File: config.mk
export PLATFORM = ihp-sg13g2
export DESIGN_NAME = axi_hp_rd_arbiter
export DESIGN_NICKNAME = d
export VERILOG_FILES = /design/src/rtl/shell_pkg.sv /design/src/rtl/rr_arbiter.sv /design/src/rtl/axi_hp_rd_arbiter.sv
export SDC_FILE = /design/constraint.sdc
export NUM_CORES = 1
export LEC_CHECK = 0
export BUFFER_PORTS_ARGS = -buffer_cell sg13g2_buf_2
export CORE_ASPECT_RATIO = 0.7
export CORE_UTILIZATION = 44
export DETAILED_ROUTE_END_ITERATION = 12
export GPL_TIMING_DRIVEN = 0
export PLACE_DENSITY = 0.88
export SYNTH_ARGS = -nofsm -noshare
export SYNTH_HDL_FRONTEND = slang
export SYNTH_SLANG_ARGS = --single-unit
export TNS_END_PERCENT = 50
File: constraint.sdc
create_clock -name clk -period 1.4 [get_ports clk]
set_input_delay 0.07 -clock clk [delete_from_list [all_inputs] [get_ports clk]]
set_output_delay 0.07 -clock clk [all_outputs]
set_load 0.05 [all_outputs]
File: src/rtl/shell_pkg.sv
// Shared types and constants for the PS HP port read-path logic.
package shell_pkg;

  localparam int unsigned AXI_LEN_W = 8;

  typedef enum logic [1:0] {
    StIdle,
    StAddr,
    StData
  } arb_state_t;

endpackage

File: src/rtl/rr_arbiter.sv
// Combinational round-robin pick: first set request searching upward from last_grant+1.
module rr_arbiter #(
  parameter int unsigned N_REQ = 4,
  parameter int unsigned IDX_W = $clog2(N_REQ)
) (
  input  logic [N_REQ-1:0] req,
  input  logic [IDX_W-1:0] last_grant,
  output logic             gnt_valid,
  output logic [N_REQ-1:0] gnt_onehot,
  output logic [IDX_W-1:0] gnt_idx
);

  logic [IDX_W-1:0] cand;

  always_comb begin
    gnt_valid  = 1'b0;
    gnt_onehot = '0;
    gnt_idx    = '0;
    cand       = '0;
    for (int unsigned off = 1; off <= N_REQ; off++) begin
      cand = IDX_W'((32'(last_grant) + off) % N_REQ);
      if (!gnt_valid && req[cand]) begin
        gnt_valid        = 1'b1;
        gnt_onehot[cand] = 1'b1;
        gnt_idx          = cand;
      end
    end
  end

endmodule

File: src/rtl/axi_hp_rd_arbiter.sv
// Shares one PS AXI HP read port among N_REQ requesters, one burst outstanding at a time.
// R data is broadcast; only the granted requester sees rvalid.
module axi_hp_rd_arbiter
  import shell_pkg::*;
#(
  parameter int unsigned N_REQ      = 4,
  parameter int unsigned ADDR_WIDTH = 32,
  parameter int unsigned DATA_WIDTH = 64
) (
  input  logic                          clk,
  input  logic                          rst,
  input  logic [N_REQ-1:0]              req_arvalid,
  output logic [N_REQ-1:0]              req_arready,
  input  logic [N_REQ*ADDR_WIDTH-1:0]   req_araddr,
  input  logic [N_REQ*AXI_LEN_W-1:0]    req_arlen,
  output logic [N_REQ-1:0]              req_rvalid,
  input  logic [N_REQ-1:0]              req_rready,
  output logic [DATA_WIDTH-1:0]         req_rdata,
  output logic                          req_rlast,
  output logic [1:0]                    req_rresp,
  output logic                          m_arvalid,
  input  logic                          m_arready,
  output logic [ADDR_WIDTH-1:0]         m_araddr,
  output logic [AXI_LEN_W-1:0]          m_arlen,
  input  logic                          m_rvalid,
  output logic                          m_rready,
  input  logic [DATA_WIDTH-1:0]         m_rdata,
  input  logic                          m_rlast,
  input  logic [1:0]                    m_rresp,
  output logic                          len_err
);

  localparam int unsigned IDX_W = $clog2(N_REQ);

  arb_state_t             state_q;
  logic [IDX_W-1:0]       last_grant_q;
  logic [IDX_W-1:0]       grant_idx_q;
  logic [N_REQ-1:0]       grant_oh_q;
  logic [ADDR_WIDTH-1:0]  addr_q;
  logic [AXI_LEN_W-1:0]   len_q;
  logic [AXI_LEN_W-1:0]   beat_cnt_q;
  logic                   m_arvalid_q;
  logic                   len_err_q;

  logic                   pick_valid;
  logic [N_REQ-1:0]       pick_oh;
  logic [IDX_W-1:0]       pick_idx;
  logic                   in_addr;
  logic                   in_data;
  logic                   beat;

  rr_arbiter #(
    .N_REQ (N_REQ),
    .IDX_W (IDX_W)
  ) u_rr_arbiter (
    .req        (req_arvalid),
    .last_grant (last_grant_q),
    .gnt_valid  (pick_valid),
    .gnt_onehot (pick_oh),
    .gnt_idx    (pick_idx)
  );

  // Gate with rst so handshakes are suppressed in the reset cycle itself.
  assign in_addr = (state_q == StAddr) && !rst;
  assign in_data = (state_q == StData) && !rst;
  assign beat    = in_data && m_rvalid && m_rready;

  assign req_arready = {N_REQ{in_addr && m_arready}} & grant_oh_q;
  assign req_rvalid  = {N_REQ{in_data && m_rvalid}} & grant_oh_q;
  assign m_rready    = in_data && |(grant_oh_q & req_rready);
  assign req_rdata   = m_rdata;
  assign req_rlast   = m_rlast;
  assign req_rresp   = m_rresp;
  assign m_arvalid   = m_arvalid_q && !rst;
  assign m_araddr    = addr_q;
  assign m_arlen     = len_q;
  assign len_err     = len_err_q && !rst;

  always_ff @(posedge clk) begin
    if (rst) begin
      state_q      <= StIdle;
      last_grant_q <= IDX_W'(N_REQ - 1);
      grant_idx_q  <= '0;
      grant_oh_q   <= '0;
      addr_q       <= '0;
      len_q        <= '0;
      beat_cnt_q   <= '0;
      m_arvalid_q  <= 1'b0;
      len_err_q    <= 1'b0;
    end else begin
      len_err_q <= 1'b0;
      case (state_q)
        StIdle: begin
          if (pick_valid) begin
            grant_idx_q <= pick_idx;
            grant_oh_q  <= pick_oh;
            addr_q      <= req_araddr[pick_idx*ADDR_WIDTH +: ADDR_WIDTH];
            len_q       <= req_arlen[pick_idx*AXI_LEN_W +: AXI_LEN_W];
            m_arvalid_q <= 1'b1;
            state_q     <= StAddr;
          end
        end
        StAddr: begin
          if (m_arready) begin
            m_arvalid_q <= 1'b0;
            beat_cnt_q  <= '0;
            state_q     <= StData;
          end
        end
        StData: begin
          if (beat) begin
            beat_cnt_q <= beat_cnt_q + 8'd1;
            if (m_rlast) begin
              state_q      <= StIdle;
              last_grant_q <= grant_idx_q;
              len_err_q    <= (beat_cnt_q != len_q);
            end else if (beat_cnt_q == len_q) begin
              // Slave overran the requested length; keep draining until rlast.
              len_err_q <= 1'b1;
            end
          end
        end
        default: state_q <= StIdle;
      endcase
    end
  end

endmodule

File: ihp-sg13g2_excerpts/config.mk
# Some lines of ihp-sg13g2/config.mk
# The design's config.mk overrides what is set with ?=.
export DONT_USE_CELLS += \
sg13g2_lgcp_1 \
sg13g2_sighold \
sg13g2_slgcp_1 \
sg13g2_dfrbp_2
export MIN_ROUTING_LAYER    ?= Metal2
export MAX_ROUTING_LAYER    ?= Metal5
File: ihp-sg13g2_excerpts/tech.lef
# Some lines of ihp-sg13g2/lef/sg13g2_tech.lef
LAYER Metal2
  TYPE ROUTING ;
  DIRECTION VERTICAL ;
  PITCH 0.48 ;
  WIDTH 0.20 ;
END Metal2
LAYER Metal3
  TYPE ROUTING ;
  DIRECTION HORIZONTAL ;
  PITCH 0.42 ;
  WIDTH 0.20 ;
END Metal3
LAYER Metal4
  TYPE ROUTING ;
  DIRECTION VERTICAL ;
  PITCH 0.48 ;
  WIDTH 0.20 ;
END Metal4
LAYER Metal5
  TYPE ROUTING ;
  DIRECTION HORIZONTAL ;
  PITCH 0.42 ;
  WIDTH 0.20 ;
END Metal5
# Some lines of ihp-sg13g2/lef/sg13g2_stdcell.lef
SITE CoreSite
  CLASS CORE ;
  SIZE 0.48 BY 3.78 ;
END CoreSite
File: ihp-sg13g2_excerpts/setRC.tcl
# Some lines of ihp-sg13g2/setRC.tcl
# kohm/um and pF/um, for estimates until the routed wires are extracted.
set_layer_rc -layer Metal2 -resistance 2.53519E-03 -capacitance 1.69121E-04
set_layer_rc -layer Metal3 -resistance 1.54329E-03 -capacitance 1.82832E-04
set_layer_rc -layer Metal4 -resistance 6.31424E-04 -capacitance 1.66454E-04
set_layer_rc -layer Metal5 -resistance 6.84051E-04 -capacitance 8.57431E-05
set_wire_rc -signal -resistance 2.07259E-03 -capacitance 1.73072E-04
set_wire_rc -clock -resistance 2.48603E-03 -capacitance 1.44812E-04
File: ihp-sg13g2_excerpts/cells.lib
/* Parts of the Liberty data used for synthesis and timing (excerpt, values as in the source).
   Cells: for some kinds of gate, the type with the most instances after synthesis. Some cells of
   the worst setup path after layout are included. Delay tables are given for some arcs of that
   path, cut to the rows and columns near its slews and loads. Where several tables fit an arc's
   edges, the slowest sets its delay; tables that set no delay on this path are left out. The other
   tables are samples, cut to their first index points. Everything else is left out. */
/* ihp-sg13g2/lib/sg13g2_stdcell_typ_1p20V_25C.lib */
library (sg13g2_stdcell_typ_1p20V_25C) {
  delay_model : table_lookup;
  capacitive_load_unit (1,pf);
  leakage_power_unit : "1pW";
  time_unit : "1ns";
  voltage_unit : "1V";
  nom_temperature : 25;
  nom_voltage : 1.2;
  operating_conditions (sg13g2_stdcell_typ_1p20V_25C) {
    process : 1;
    temperature : 25;
    voltage : 1.2;
  }
  lu_table_template (TIMING_DELAY_7x7ds1) {
    variable_1 : input_net_transition;
    variable_2 : total_output_net_capacitance;
  }
  power_lut_template (passive_POWER_7x1ds1) {
    variable_1 : input_transition_time;
  }
  cell (sg13g2_a22oi_1) {
    area : 10.8486;
    pin (Y) {
      direction : "output";
      function : "!((A1*A2)+(B1*B2))";
      timing () {
        related_pin : "B2";
        timing_sense : negative_unate;
        timing_type : combinational;
        when : "(A1 * !A2)";
        cell_fall (TIMING_DELAY_7x7ds1) {
          index_1 ("0.0966, 0.174, 0.3294");
          index_2 ("0.001, 0.0234");
          values ( \
            "0.0598503, 0.170419", \
            "0.0741788, 0.206527", \
            "0.0935818, 0.263053" \
          );
        }
      }
    }
    pin (A1) {
      direction : "input";
      capacitance : 0.00310361;
      rise_capacitance : 0.00308057;
      fall_capacitance : 0.00312665;
    }
    pin (A2) {
      direction : "input";
      capacitance : 0.00309569;
      rise_capacitance : 0.00314706;
      fall_capacitance : 0.00304433;
    }
    pin (B1) {
      direction : "input";
      capacitance : 0.00303787;
      rise_capacitance : 0.00317505;
      fall_capacitance : 0.0029007;
    }
    pin (B2) {
      direction : "input";
      capacitance : 0.00301539;
      rise_capacitance : 0.00307879;
      fall_capacitance : 0.002952;
    }
  }
  cell (sg13g2_buf_1) {
    area : 7.2576;
    cell_leakage_power : 110.317;
    pin (X) {
      direction : "output";
      function : "A";
    }
    pin (A) {
      direction : "input";
      capacitance : 0.00226339;
      rise_capacitance : 0.00229273;
      fall_capacitance : 0.00223405;
    }
  }
  cell (sg13g2_buf_2) {
    area : 9.072;
    pin (X) {
      direction : "output";
      function : "A";
      timing () {
        related_pin : "A";
        timing_sense : positive_unate;
        timing_type : combinational;
        cell_rise (TIMING_DELAY_7x7ds1) {
          index_1 ("0.0186, 0.0966, 0.174, 0.3294");
          index_2 ("0.001, 0.0468, 0.078");
          values ( \
            "0.0560683, 0.126202, 0.169967", \
            "0.0935084, 0.164723, 0.20844", \
            "0.117733, 0.190429, 0.234213", \
            "0.152792, 0.229717, 0.272788" \
          );
        }
      }
    }
    pin (A) {
      direction : "input";
      capacitance : 0.00261926;
      rise_capacitance : 0.002663;
      fall_capacitance : 0.00257552;
    }
  }
  cell (sg13g2_dfrbpq_1) {
    area : 48.9888;
    cell_leakage_power : 510.516;
    pin (Q) {
      direction : "output";
      function : "IQ";
    }
    pin (CLK) {
      direction : "input";
      capacitance : 0.00276968;
      rise_capacitance : 0.00296935;
      fall_capacitance : 0.00253673;
      internal_power () {
        rise_power (passive_POWER_7x1ds1) {
          index_1 ("0.0186, 0.0966, 0.174");
          values ( \
            "0.0110468, 0.0106605, 0.0106869" \
          );
        }
      }
    }
    pin (D) {
      direction : "input";
      capacitance : 0.00141962;
      rise_capacitance : 0.00140953;
      fall_capacitance : 0.00142972;
    }
    pin (RESET_B) {
      direction : "input";
      capacitance : 0.00508666;
      rise_capacitance : 0.00509659;
      fall_capacitance : 0.00507838;
    }
    ff (IQ,IQN) {
      clear : "RESET_B'";
      clocked_on : "CLK";
      next_state : "D";
    }
  }
  cell (sg13g2_dfrbpq_2) {
    area : 50.8032;
    pin (Q) {
      direction : "output";
      function : "IQ";
      timing () {
        related_pin : "CLK";
        timing_sense : non_unate;
        timing_type : rising_edge;
        cell_rise (TIMING_DELAY_7x7ds1) {
          index_1 ("0.0186, 0.0966");
          index_2 ("0.001, 0.0468");
          values ( \
            "0.167479, 0.239245", \
            "0.205028, 0.276785" \
          );
        }
      }
    }
    pin (CLK) {
      direction : "input";
      capacitance : 0.00277906;
      rise_capacitance : 0.00297907;
      fall_capacitance : 0.00254571;
    }
    pin (D) {
      direction : "input";
      capacitance : 0.00142328;
      rise_capacitance : 0.00141333;
      fall_capacitance : 0.00143324;
    }
    pin (RESET_B) {
      direction : "input";
      capacitance : 0.00513072;
      rise_capacitance : 0.00514108;
      fall_capacitance : 0.00512209;
    }
    ff (IQ,IQN) {
      clear : "RESET_B'";
      clocked_on : "CLK";
      next_state : "D";
    }
  }
  cell (sg13g2_mux2_1) {
    area : 18.144;
    cell_leakage_power : 246.339;
    pin (X) {
      direction : "output";
      function : "(!S*A0)+(S*A1)";
    }
    pin (A0) {
      direction : "input";
      capacitance : 0.00278055;
      rise_capacitance : 0.00282301;
      fall_capacitance : 0.00273808;
    }
    pin (A1) {
      direction : "input";
      capacitance : 0.00288461;
      rise_capacitance : 0.0029269;
      fall_capacitance : 0.00284232;
    }
    pin (S) {
      direction : "input";
      capacitance : 0.00505031;
      rise_capacitance : 0.00509659;
      fall_capacitance : 0.00500403;
    }
  }
  cell (sg13g2_nand2_1) {
    area : 7.2576;
    pin (Y) {
      direction : "output";
      function : "!(A*B)";
      timing () {
        related_pin : "B";
        timing_sense : negative_unate;
        timing_type : combinational;
        cell_rise (TIMING_DELAY_7x7ds1) {
          index_1 ("0.0186, 0.0966");
          index_2 ("0.001, 0.0234, 0.039");
          values ( \
            "0.0264791, 0.090237, 0.133536", \
            "0.0522366, 0.133473, 0.178013" \
          );
        }
      }
    }
    pin (A) {
      direction : "input";
      capacitance : 0.00288593;
      rise_capacitance : 0.00292764;
      fall_capacitance : 0.00284422;
    }
    pin (B) {
      direction : "input";
      capacitance : 0.00297812;
      rise_capacitance : 0.00309603;
      fall_capacitance : 0.0028602;
    }
  }
  cell (sg13g2_nor2b_2) {
    area : 12.7008;
    pin (Y) {
      direction : "output";
      function : "!(A+!B_N)";
      timing () {
        related_pin : "A";
        timing_sense : negative_unate;
        timing_type : combinational;
        cell_fall (TIMING_DELAY_7x7ds1) {
          index_1 ("0.0186, 0.0966, 0.174");
          index_2 ("0.001, 0.0468");
          values ( \
            "0.0200522, 0.0762119", \
            "0.0392955, 0.122412", \
            "0.0494213, 0.157155" \
          );
        }
      }
    }
    pin (A) {
      direction : "input";
      capacitance : 0.00567165;
      rise_capacitance : 0.00582798;
      fall_capacitance : 0.00551533;
    }
    pin (B_N) {
      direction : "input";
      capacitance : 0.00268047;
      rise_capacitance : 0.00272502;
      fall_capacitance : 0.00263592;
    }
  }
}
Word level (Yosys, flattened, before mapping)
Cells that the tools add are included.
{ "totals": {"in_bits": 239, "output_inout_bits": 118, "regBits": 60, "wordCells": 110} }
{ "classes": {"n_eq_ne": 8, "n_reduce_logical": 29, "n_lt_le_gt_ge": 8, "n_shift": 2, "n_addsub": 5, "n_mux": 41, "bitwise_logic": 8} }
{ "ops": {"columns": ["op", "n"], "rows": [
  ["$shiftx A128 B8 Y32", 1],
  ["$shiftx A32 B6 Y8", 1],
  ["$mux W1", 16],
  ["$mux W2", 8],
  ["$mux W4", 4],
  ["$mux W8", 2],
  ["$pmux W8 S2", 1],
  ["$logic_and A1 B1 Y1", 15],
  ["$and A4 B4 Y4", 3],
  ["$lt A2 B3 Y1 const B", 4],
  ["$or A4 B4 Y4", 3],
  ["$reduce_and A3 Y1", 3],
  ["$add A8 B1 Y8 const B", 1],
  ["$bmux W1 S2", 4],
  ["$demux W1 S2", 4],
  ["$eq A8 B8 Y1", 1],
  ["$ge A2 B1 Y1 const B", 4],
  ["$ne A2 B2 Y1 const B", 4],
  ["$ne A8 B8 Y1", 1],
  ["$pmux W2 S3", 1],
  ["$add A2 B1 Y2 const B", 2],
  ["$add A2 B2 Y2 const B", 2],
  ["$logic_not A1 Y1", 4],
  ["$reduce_and A4 Y1", 1],
  ["other kinds (9)", 11]
]} }

Logic depth before layout (Yosys ltp)
{ "depth": {"word_depth": 15, "depth_mapped": 9, "ltp_nobuf": 6} }

Modules after synthesis
Synthesis repeated with hierarchy kept, for this count alone.
{ "hier_totals": {"cells_unflattened": 467, "area_unflattened_um2": 7783.7} }
{ "modules_own_cells": {"columns": ["module", "n_inst", "cells_each", "seq_area_each_um2", "area_per_inst_um2"], "rows": [
  ["axi_hp_rd_arbiter", 1, 433, 2939.3, 7424.4],
  ["rr_arbiter", 1, 34, 0.0, 359.2]
]} }

Worst setup path before layout
No wires, ideal clock.
{ "synth_path": {"path_type": "register -> register", "start": "reg last_grant_q[0]", "end": "reg addr_q[0], in the netlist m_araddr[0]", "n_path_buf": 3, "period_less_slack_ps": 1154, "path_stages_with_launch": 10, "setup_slack_ps": 246, "setup_ps": 126, "arrival_time_ps": 1028, "required_ps": 1274, "path_cell_list": "dfrbpq_1 -> buf_4 -> nor2b_2 -> o21ai_1 -> nand3_1 -> buf_8 -> buf_16 -> mux4_1 -> nand2_1 -> a21oi_2"} }
{ "synth_via": {"elab_chain_len": 14, "word_cells_on_any_way": 28} }
{ "synth_rtl": {"columns": ["element", "line", "source"], "rows": [
  ["start, declared", "axi_hp_rd_arbiter.sv:36", "logic [IDX_W-1:0] last_grant_q;"],
  ["start signal, assigned", "axi_hp_rd_arbiter.sv:82", "last_grant_q <= IDX_W'(N_REQ - 1);"],
  ["start signal, assigned", "axi_hp_rd_arbiter.sv:115", "last_grant_q <= grant_idx_q;"],
  ["$add A2 B1 Y2", "rr_arbiter.sv:21", "cand = IDX_W'((32'(last_grant) + off) % N_REQ);"],
  ["$bmux W1 S2", "rr_arbiter.sv:22", "if (!gnt_valid && req[cand]) begin"],
  ["$mux W1 (implied by the code)", "rr_arbiter.sv:22", null],
  ["$mux W1", "rr_arbiter.sv:22", null],
  ["$logic_not A1 Y1", "rr_arbiter.sv:22", null],
  ["$logic_and A1 B1 Y1", "rr_arbiter.sv:22", null],
  ["$mux W1", "rr_arbiter.sv:22", null],
  ["$logic_not A1 Y1", "rr_arbiter.sv:22", null],
  ["$logic_and A1 B1 Y1", "rr_arbiter.sv:22", null],
  ["$mux W1", "rr_arbiter.sv:22", null],
  ["$logic_not A1 Y1", "rr_arbiter.sv:22", null],
  ["$logic_and A1 B1 Y1", "rr_arbiter.sv:22", null],
  ["$mux W2 or $mux W1 (tied branches)", "rr_arbiter.sv:22", null],
  ["$shiftx A128 B8 Y32 or $reduce_and A2 Y1 (tied branches)", null, null],
  ["end signal, assigned", "axi_hp_rd_arbiter.sv:97", "addr_q <= req_araddr[pick_idx*ADDR_WIDTH +: ADDR_WIDTH];"],
  ["end, declared", "axi_hp_rd_arbiter.sv:39", "logic [ADDR_WIDTH-1:0] addr_q;"]
]} }
Parallel ways exist; a longest one is shown, timed or not. The select of a mux whose other input is x is not followed.
A chain may end at the register's enable or synchronous reset.

Final worst setup path
{ "layout_path": {"start": "reg last_grant_q[1]", "end": "reg addr_q[1], in the netlist m_araddr[1]"} }
Same word-level chain as after synthesis.

The excerpt's cells in the synthesized netlist
{ "synth_cells_by_type": {"columns": ["lib_cell", "n", "total_area_um2"], "rows": [
  ["buf_1", 73, 529.8],
  ["mux2_1", 62, 1124.9],
  ["dfrbpq_1", 60, 2939.3],
  ["nand2_1", 52, 377.4],
  ["a22oi_1", 25, 271.2],
  ["buf_2", 13, 117.9],
  ["nor2b_2", 3, 38.1],
  ["types not in the excerpt (27)", 220, 2737.9],
  ["total", 508, 8136.6]
]} }

Worst setup path after layout, arc by arc
Extracted parasitics: loads include the wires, and delays are computed at the effective capacitance, not at the whole load.
{ "layout_launch": {"path_type": "register -> register", "launch_clk_at_ns": 0.2870} }
{ "layout_path_arcs": {"columns": ["lib_cell", "pins", "edge_in_out", "wire_delay_in_ns", "in_slew_ns", "load_cap_pF", "cell_delay_ns", "t_out_ns"], "rows": [
  ["dfrbpq_2", "CLK to Q", "rise to rise", 0.0000, 0.0262, 0.0290, 0.2148, 0.5017],
  ["buf_1", "A to X", "rise to rise", 0.0004, 0.0700, 0.0055, 0.0850, 0.5871],
  ["o21ai_1", "B1 to Y", "rise to fall", 0.0000, 0.0334, 0.0087, 0.0682, 0.6554],
  ["nor2_1", "B to Y", "fall to rise", 0.0001, 0.0715, 0.0094, 0.1040, 0.7595],
  ["nor2b_2", "A to Y", "rise to fall", 0.0001, 0.0997, 0.0106, 0.0572, 0.8168],
  ["buf_8", "A to X", "fall to fall", 0.0001, 0.0375, 0.0705, 0.0955, 0.9124],
  ["nor3_2", "C to Y", "fall to rise", 0.0017, 0.0414, 0.0208, 0.1432, 1.0573],
  ["buf_2", "A to X", "rise to rise", 0.0004, 0.1643, 0.0233, 0.1497, 1.2074],
  ["buf_2", "A to X", "rise to rise", 0.0003, 0.0611, 0.0498, 0.1509, 1.3586],
  ["a22oi_1", "B2 to Y", "rise to fall", 0.0008, 0.1082, 0.0036, 0.0752, 1.4346],
  ["nand2_1", "B to Y", "fall to rise", 0.0000, 0.0636, 0.0043, 0.0521, 1.4868]
]} }
{ "layout_capture": {"arrival_time_ns": 1.4868, "required_ns": 1.5708, "setup_slack_ns": 0.0840} }

==> impl_metrics.py <==
metrics = {
    "synth": {
        "mappedNetlistArea_um2": 8140,
        "synth_comb_area_leader": "simple AND/OR/NAND/NOR gates",
        "syn-instance-count": 508,
        "ys_dominant_reg_cell": "sg13g2_dfrbpq_1",
        "synth.yosys.seq_area_share_pct": 36.1,
        "yosys.area_share.xor_xnor_pct": 1.61,
        "fraction_of_the_mapped_netlist_area_in_compound_gates_pct": 9.44,
        "syn_avg_cell_area_um2": 16.0,
        "ys.warnings.count": 1,
        "synth-simple-area-share_pct": 20.0,
        "synthDistinctLibCells": 34,
        "post_synth_mux_area_share_pct": 18.5,
        "synth.ff_latch_count": 60,
    },
    "detailed_routing": {
        "routed-via-count": 4732,
        "drt-wirelength-per-cell_um": 30.0,
        "drt_wl_total_um": 27500,
        "drt_first_pass_iters": 4,
        "avgViaCountPerCell": 5.16,
        "drcViolationCount": 0,
        "ant_nets": 0,
        "first_iter_violations": 286,
    },
    "worst_setup_path": {
        "end_kind": "flop",
        "cp_arrival_ns": 1.49,
        "timing.critical_path.slowest_stage_cell": "sg13g2_dfrbpq_2",
        "crit_path_cell_trace": "buf_1 -> o21ai_1 -> nor2_1 -> nor2b_2 -> buf_8 -> nor3_2 -> buf_2 -> buf_2 -> a22oi_1 -> nand2_1",
        "max_stage_delay_ns": 0.21,
        "crit_fanout": 8,
        "worst_ep_required_ns": 1.57,
        "timing.setup.critical_path_class": "flop to flop",
        "start_kind": "flop",
        "path_delay_family": "buffers and inverters",
        "cp_num_buf_inv": 4,
        "critical-path-top-cell-by-count": "sg13g2_buf_2",
    },
    "place": {
        "detailedPlacementHpwl_um": 23400,
        "placement.io_buffers": 287,
        "place_area_um2": 11400,
        "gp_congestion": 0.623,
        "placed_cells": 881,
    },
    "final_layout": {
        "final_cells": 917,
        "syn_to_final_growth_pct": 55.5,
        "most_frequent_standard_cell_in_the_layout_excluding_fill_and_tap_cells": "sg13g2_buf_2",
        "nets": 1154,
        "num_antenna_cells": 0,
        "post-route-cell-area_um2": 12700,
        "mostFrequentLayoutCells": "300 x sg13g2_buf_2, 91 x sg13g2_buf_1, 61 x sg13g2_mux2_1, 60 x sg13g2_tiehi, 58 x sg13g2_dfrbpq_1",
        "drive_gt1_share_pct": 42.5,
        "postLayoutCoreUtil_pct": 71.1,
    },
    "sta": {
        "report.final.setup_viol": 0,
        "rsz_0062_raised_after_global_routing": "true",
        "pins_over_their_fanout_limit": 1,
        "slew_viol_final": 0,
        "worst_slew_pin_slew_ns": 0.299,
        "timing.final.crit_period_ns": 1.32,
        "max_slew_margin_pct": 88.1,
        "fmax_mhz": 760,
        "clock-skew-final_ns": 0.00508,
        "hold_viol_final": 0,
        "whs_ns": 0.0383,
        "final.period_utilization_pct": 94.0,
    },
    "cts": {
        "clk_path_buf_depth": 2,
        "tritoncts_num_sinks": 60,
        "root_buffer": "sg13g2_buf_8",
        "cts_inserted_buffers": 17,
        "insertion_delay_to_the_later_sink_of_the_worst_skew_pair_ns": 0.29,
        "clkSlewWorstSetupHoldPaths_ns": 0.03,
        "htreeDepth": 4,
        "tritoncts": "done",
    },
    "floorplanning": {
        "tap-cell-count": 0,
        "io_pins": 357,
        "chipHeight_um": 149,
        "chipWidth_um": 198,
        "rows": 29,
        "initial_core_util_pct": 45.8,
        "floorplan.core_area_um2": 17800,
        "die-area_um2": 29400,
    },
    "power": {
        "power.density_nw_per_um2": 516,
        "power_leakage_nw": 433,
        "fin_total_pwr_mw": 6.53,
        "peakVddDrop_mv": 49.5,
    },
    "min_path": {
        "min-delay-path-class": "primary input to flop",
    },
    "global_routing": {
        "global_route.overflow_total": 0,
        "grtUsageTotal_pct": 11.9,
        "grt_pass1_wl_um": 38900,
        "via_count_of_the_first_global_routing_pass": 5142,
        "maximum_number_of_pins_on_one_net_before_global_route_repair": 17,
        "number_of_antenna_violations_at_the_first_check_in_global_routing": 0,
    },
    "job": {
        "max_cap_viol_count": 0,
    },
    "status": {
        "run_status": "finished, violations left",
        "violated_checks": "max-fanout violations",
    },
}
[per-layer routing]
metal   GRT usage (%)  part of all wire [%]  routed length [um]
Metal4         0.0925                   1.7                 458
Metal2           29.0                    55               15100
Metal5              0                     0                   0
Metal3           19.6                    43               11900
[final timing paths]
check	from	end	slack, ns	cells after the start
worst max-delay path	last_grant_q[1]	m_araddr[1]	0.08	10
worst min-delay path	rst	beat_cnt_q[4]	0.04	4
worst max register to register	last_grant_q[1]	m_araddr[1]	0.08	10
worst min register to register	m_araddr[10]	m_araddr[10]	0.31	2
[power by group]
group	total [mW]	internal, mW	switching, mW
clock	2.35	1.71	0.639
combinational	1.61	0.713	0.893
sequential	2.57	2.51	0.0665
[cell usage after synthesis (9+ instances only)]
cell type | n | area share [%]
sg13g2_and2_1 | 11 | 1.2
sg13g2_nand3_1 | 26 | 2.9
sg13g2_buf_1 | 73 | 6.5
sg13g2_nand2_1 | 52 | 4.6
sg13g2_dfrbpq_1 | 60 | 36
sg13g2_nor2_1 | 45 | 4.0
sg13g2_xnor2_1 | 9 | 1.6
sg13g2_buf_2 | 13 | 1.4
sg13g2_mux4_1 | 10 | 4.7
sg13g2_a21oi_2 | 10 | 1.8
sg13g2_mux2_1 | 62 | 14
sg13g2_a22oi_1 | 25 | 3.3
sg13g2_a21oi_1 | 21 | 2.3
sg13g2_o21ai_1 | 15 | 1.7
[worst min-delay path, delay by kind of cell]
family          cells  cell delay [ns]
compound gates      2             0.11
buf+inv             1             0.07
simple gates        1             0.05
[metrics by stage]
| stage | worst slack [ns] | setup TNS [ns] |
|---|---|---|
| detailed placement | -0.248 | -6.58 |
| CTS | 0.00214 | 0 |
| finish | 0.0840 | 0 |
| global placement | 0.128 | 0 |
| global route | -0.0255 | -0.106 |
| floorplan | 0.246 | 0 |
[logic make-up (layout without fill, tap and decap cells)]
logic type	Yosys count	count (layout)
XOR/XNOR	9	9
multiplexers	72	72
other	1	60
AND/OR/NAND/NOR	183	183
buffers and inverters	110	460
flip-flops	60	60
AO/OA/AOI/OAI	73	73
[flip-flops by register name, indices dropped and copies added (netlist names)]
name,cells
m_araddr,32
m_arlen,8
last_grant_q,2
beat_cnt_q,8
grant_oh_q,4
grant_idx_q,2
m_arvalid_q,1
state_q,2
len_err_q,1
[area by class of cell]
cell class	count	area, um^2
Multi-Input combinational cell	337	4060
Inverter	6	34.5
Sequential cell	60	2940
Buffer	101	1120
Timing Repair Buffer	332	3290
Clock inverter	4	21.8
Tie cell	60	435
Clock buffer	17	749
Fill cell	848	5130
[repair_timing]
item                       CTS  global route
setup endpoints to repair   43            46
hold buffers                 5             0
setup buffers                3            10
pin swaps                    3            10
resized for setup           25            39
hold endpoints to repair     5             0
Note: power is estimated with default switching activity, not from simulation.
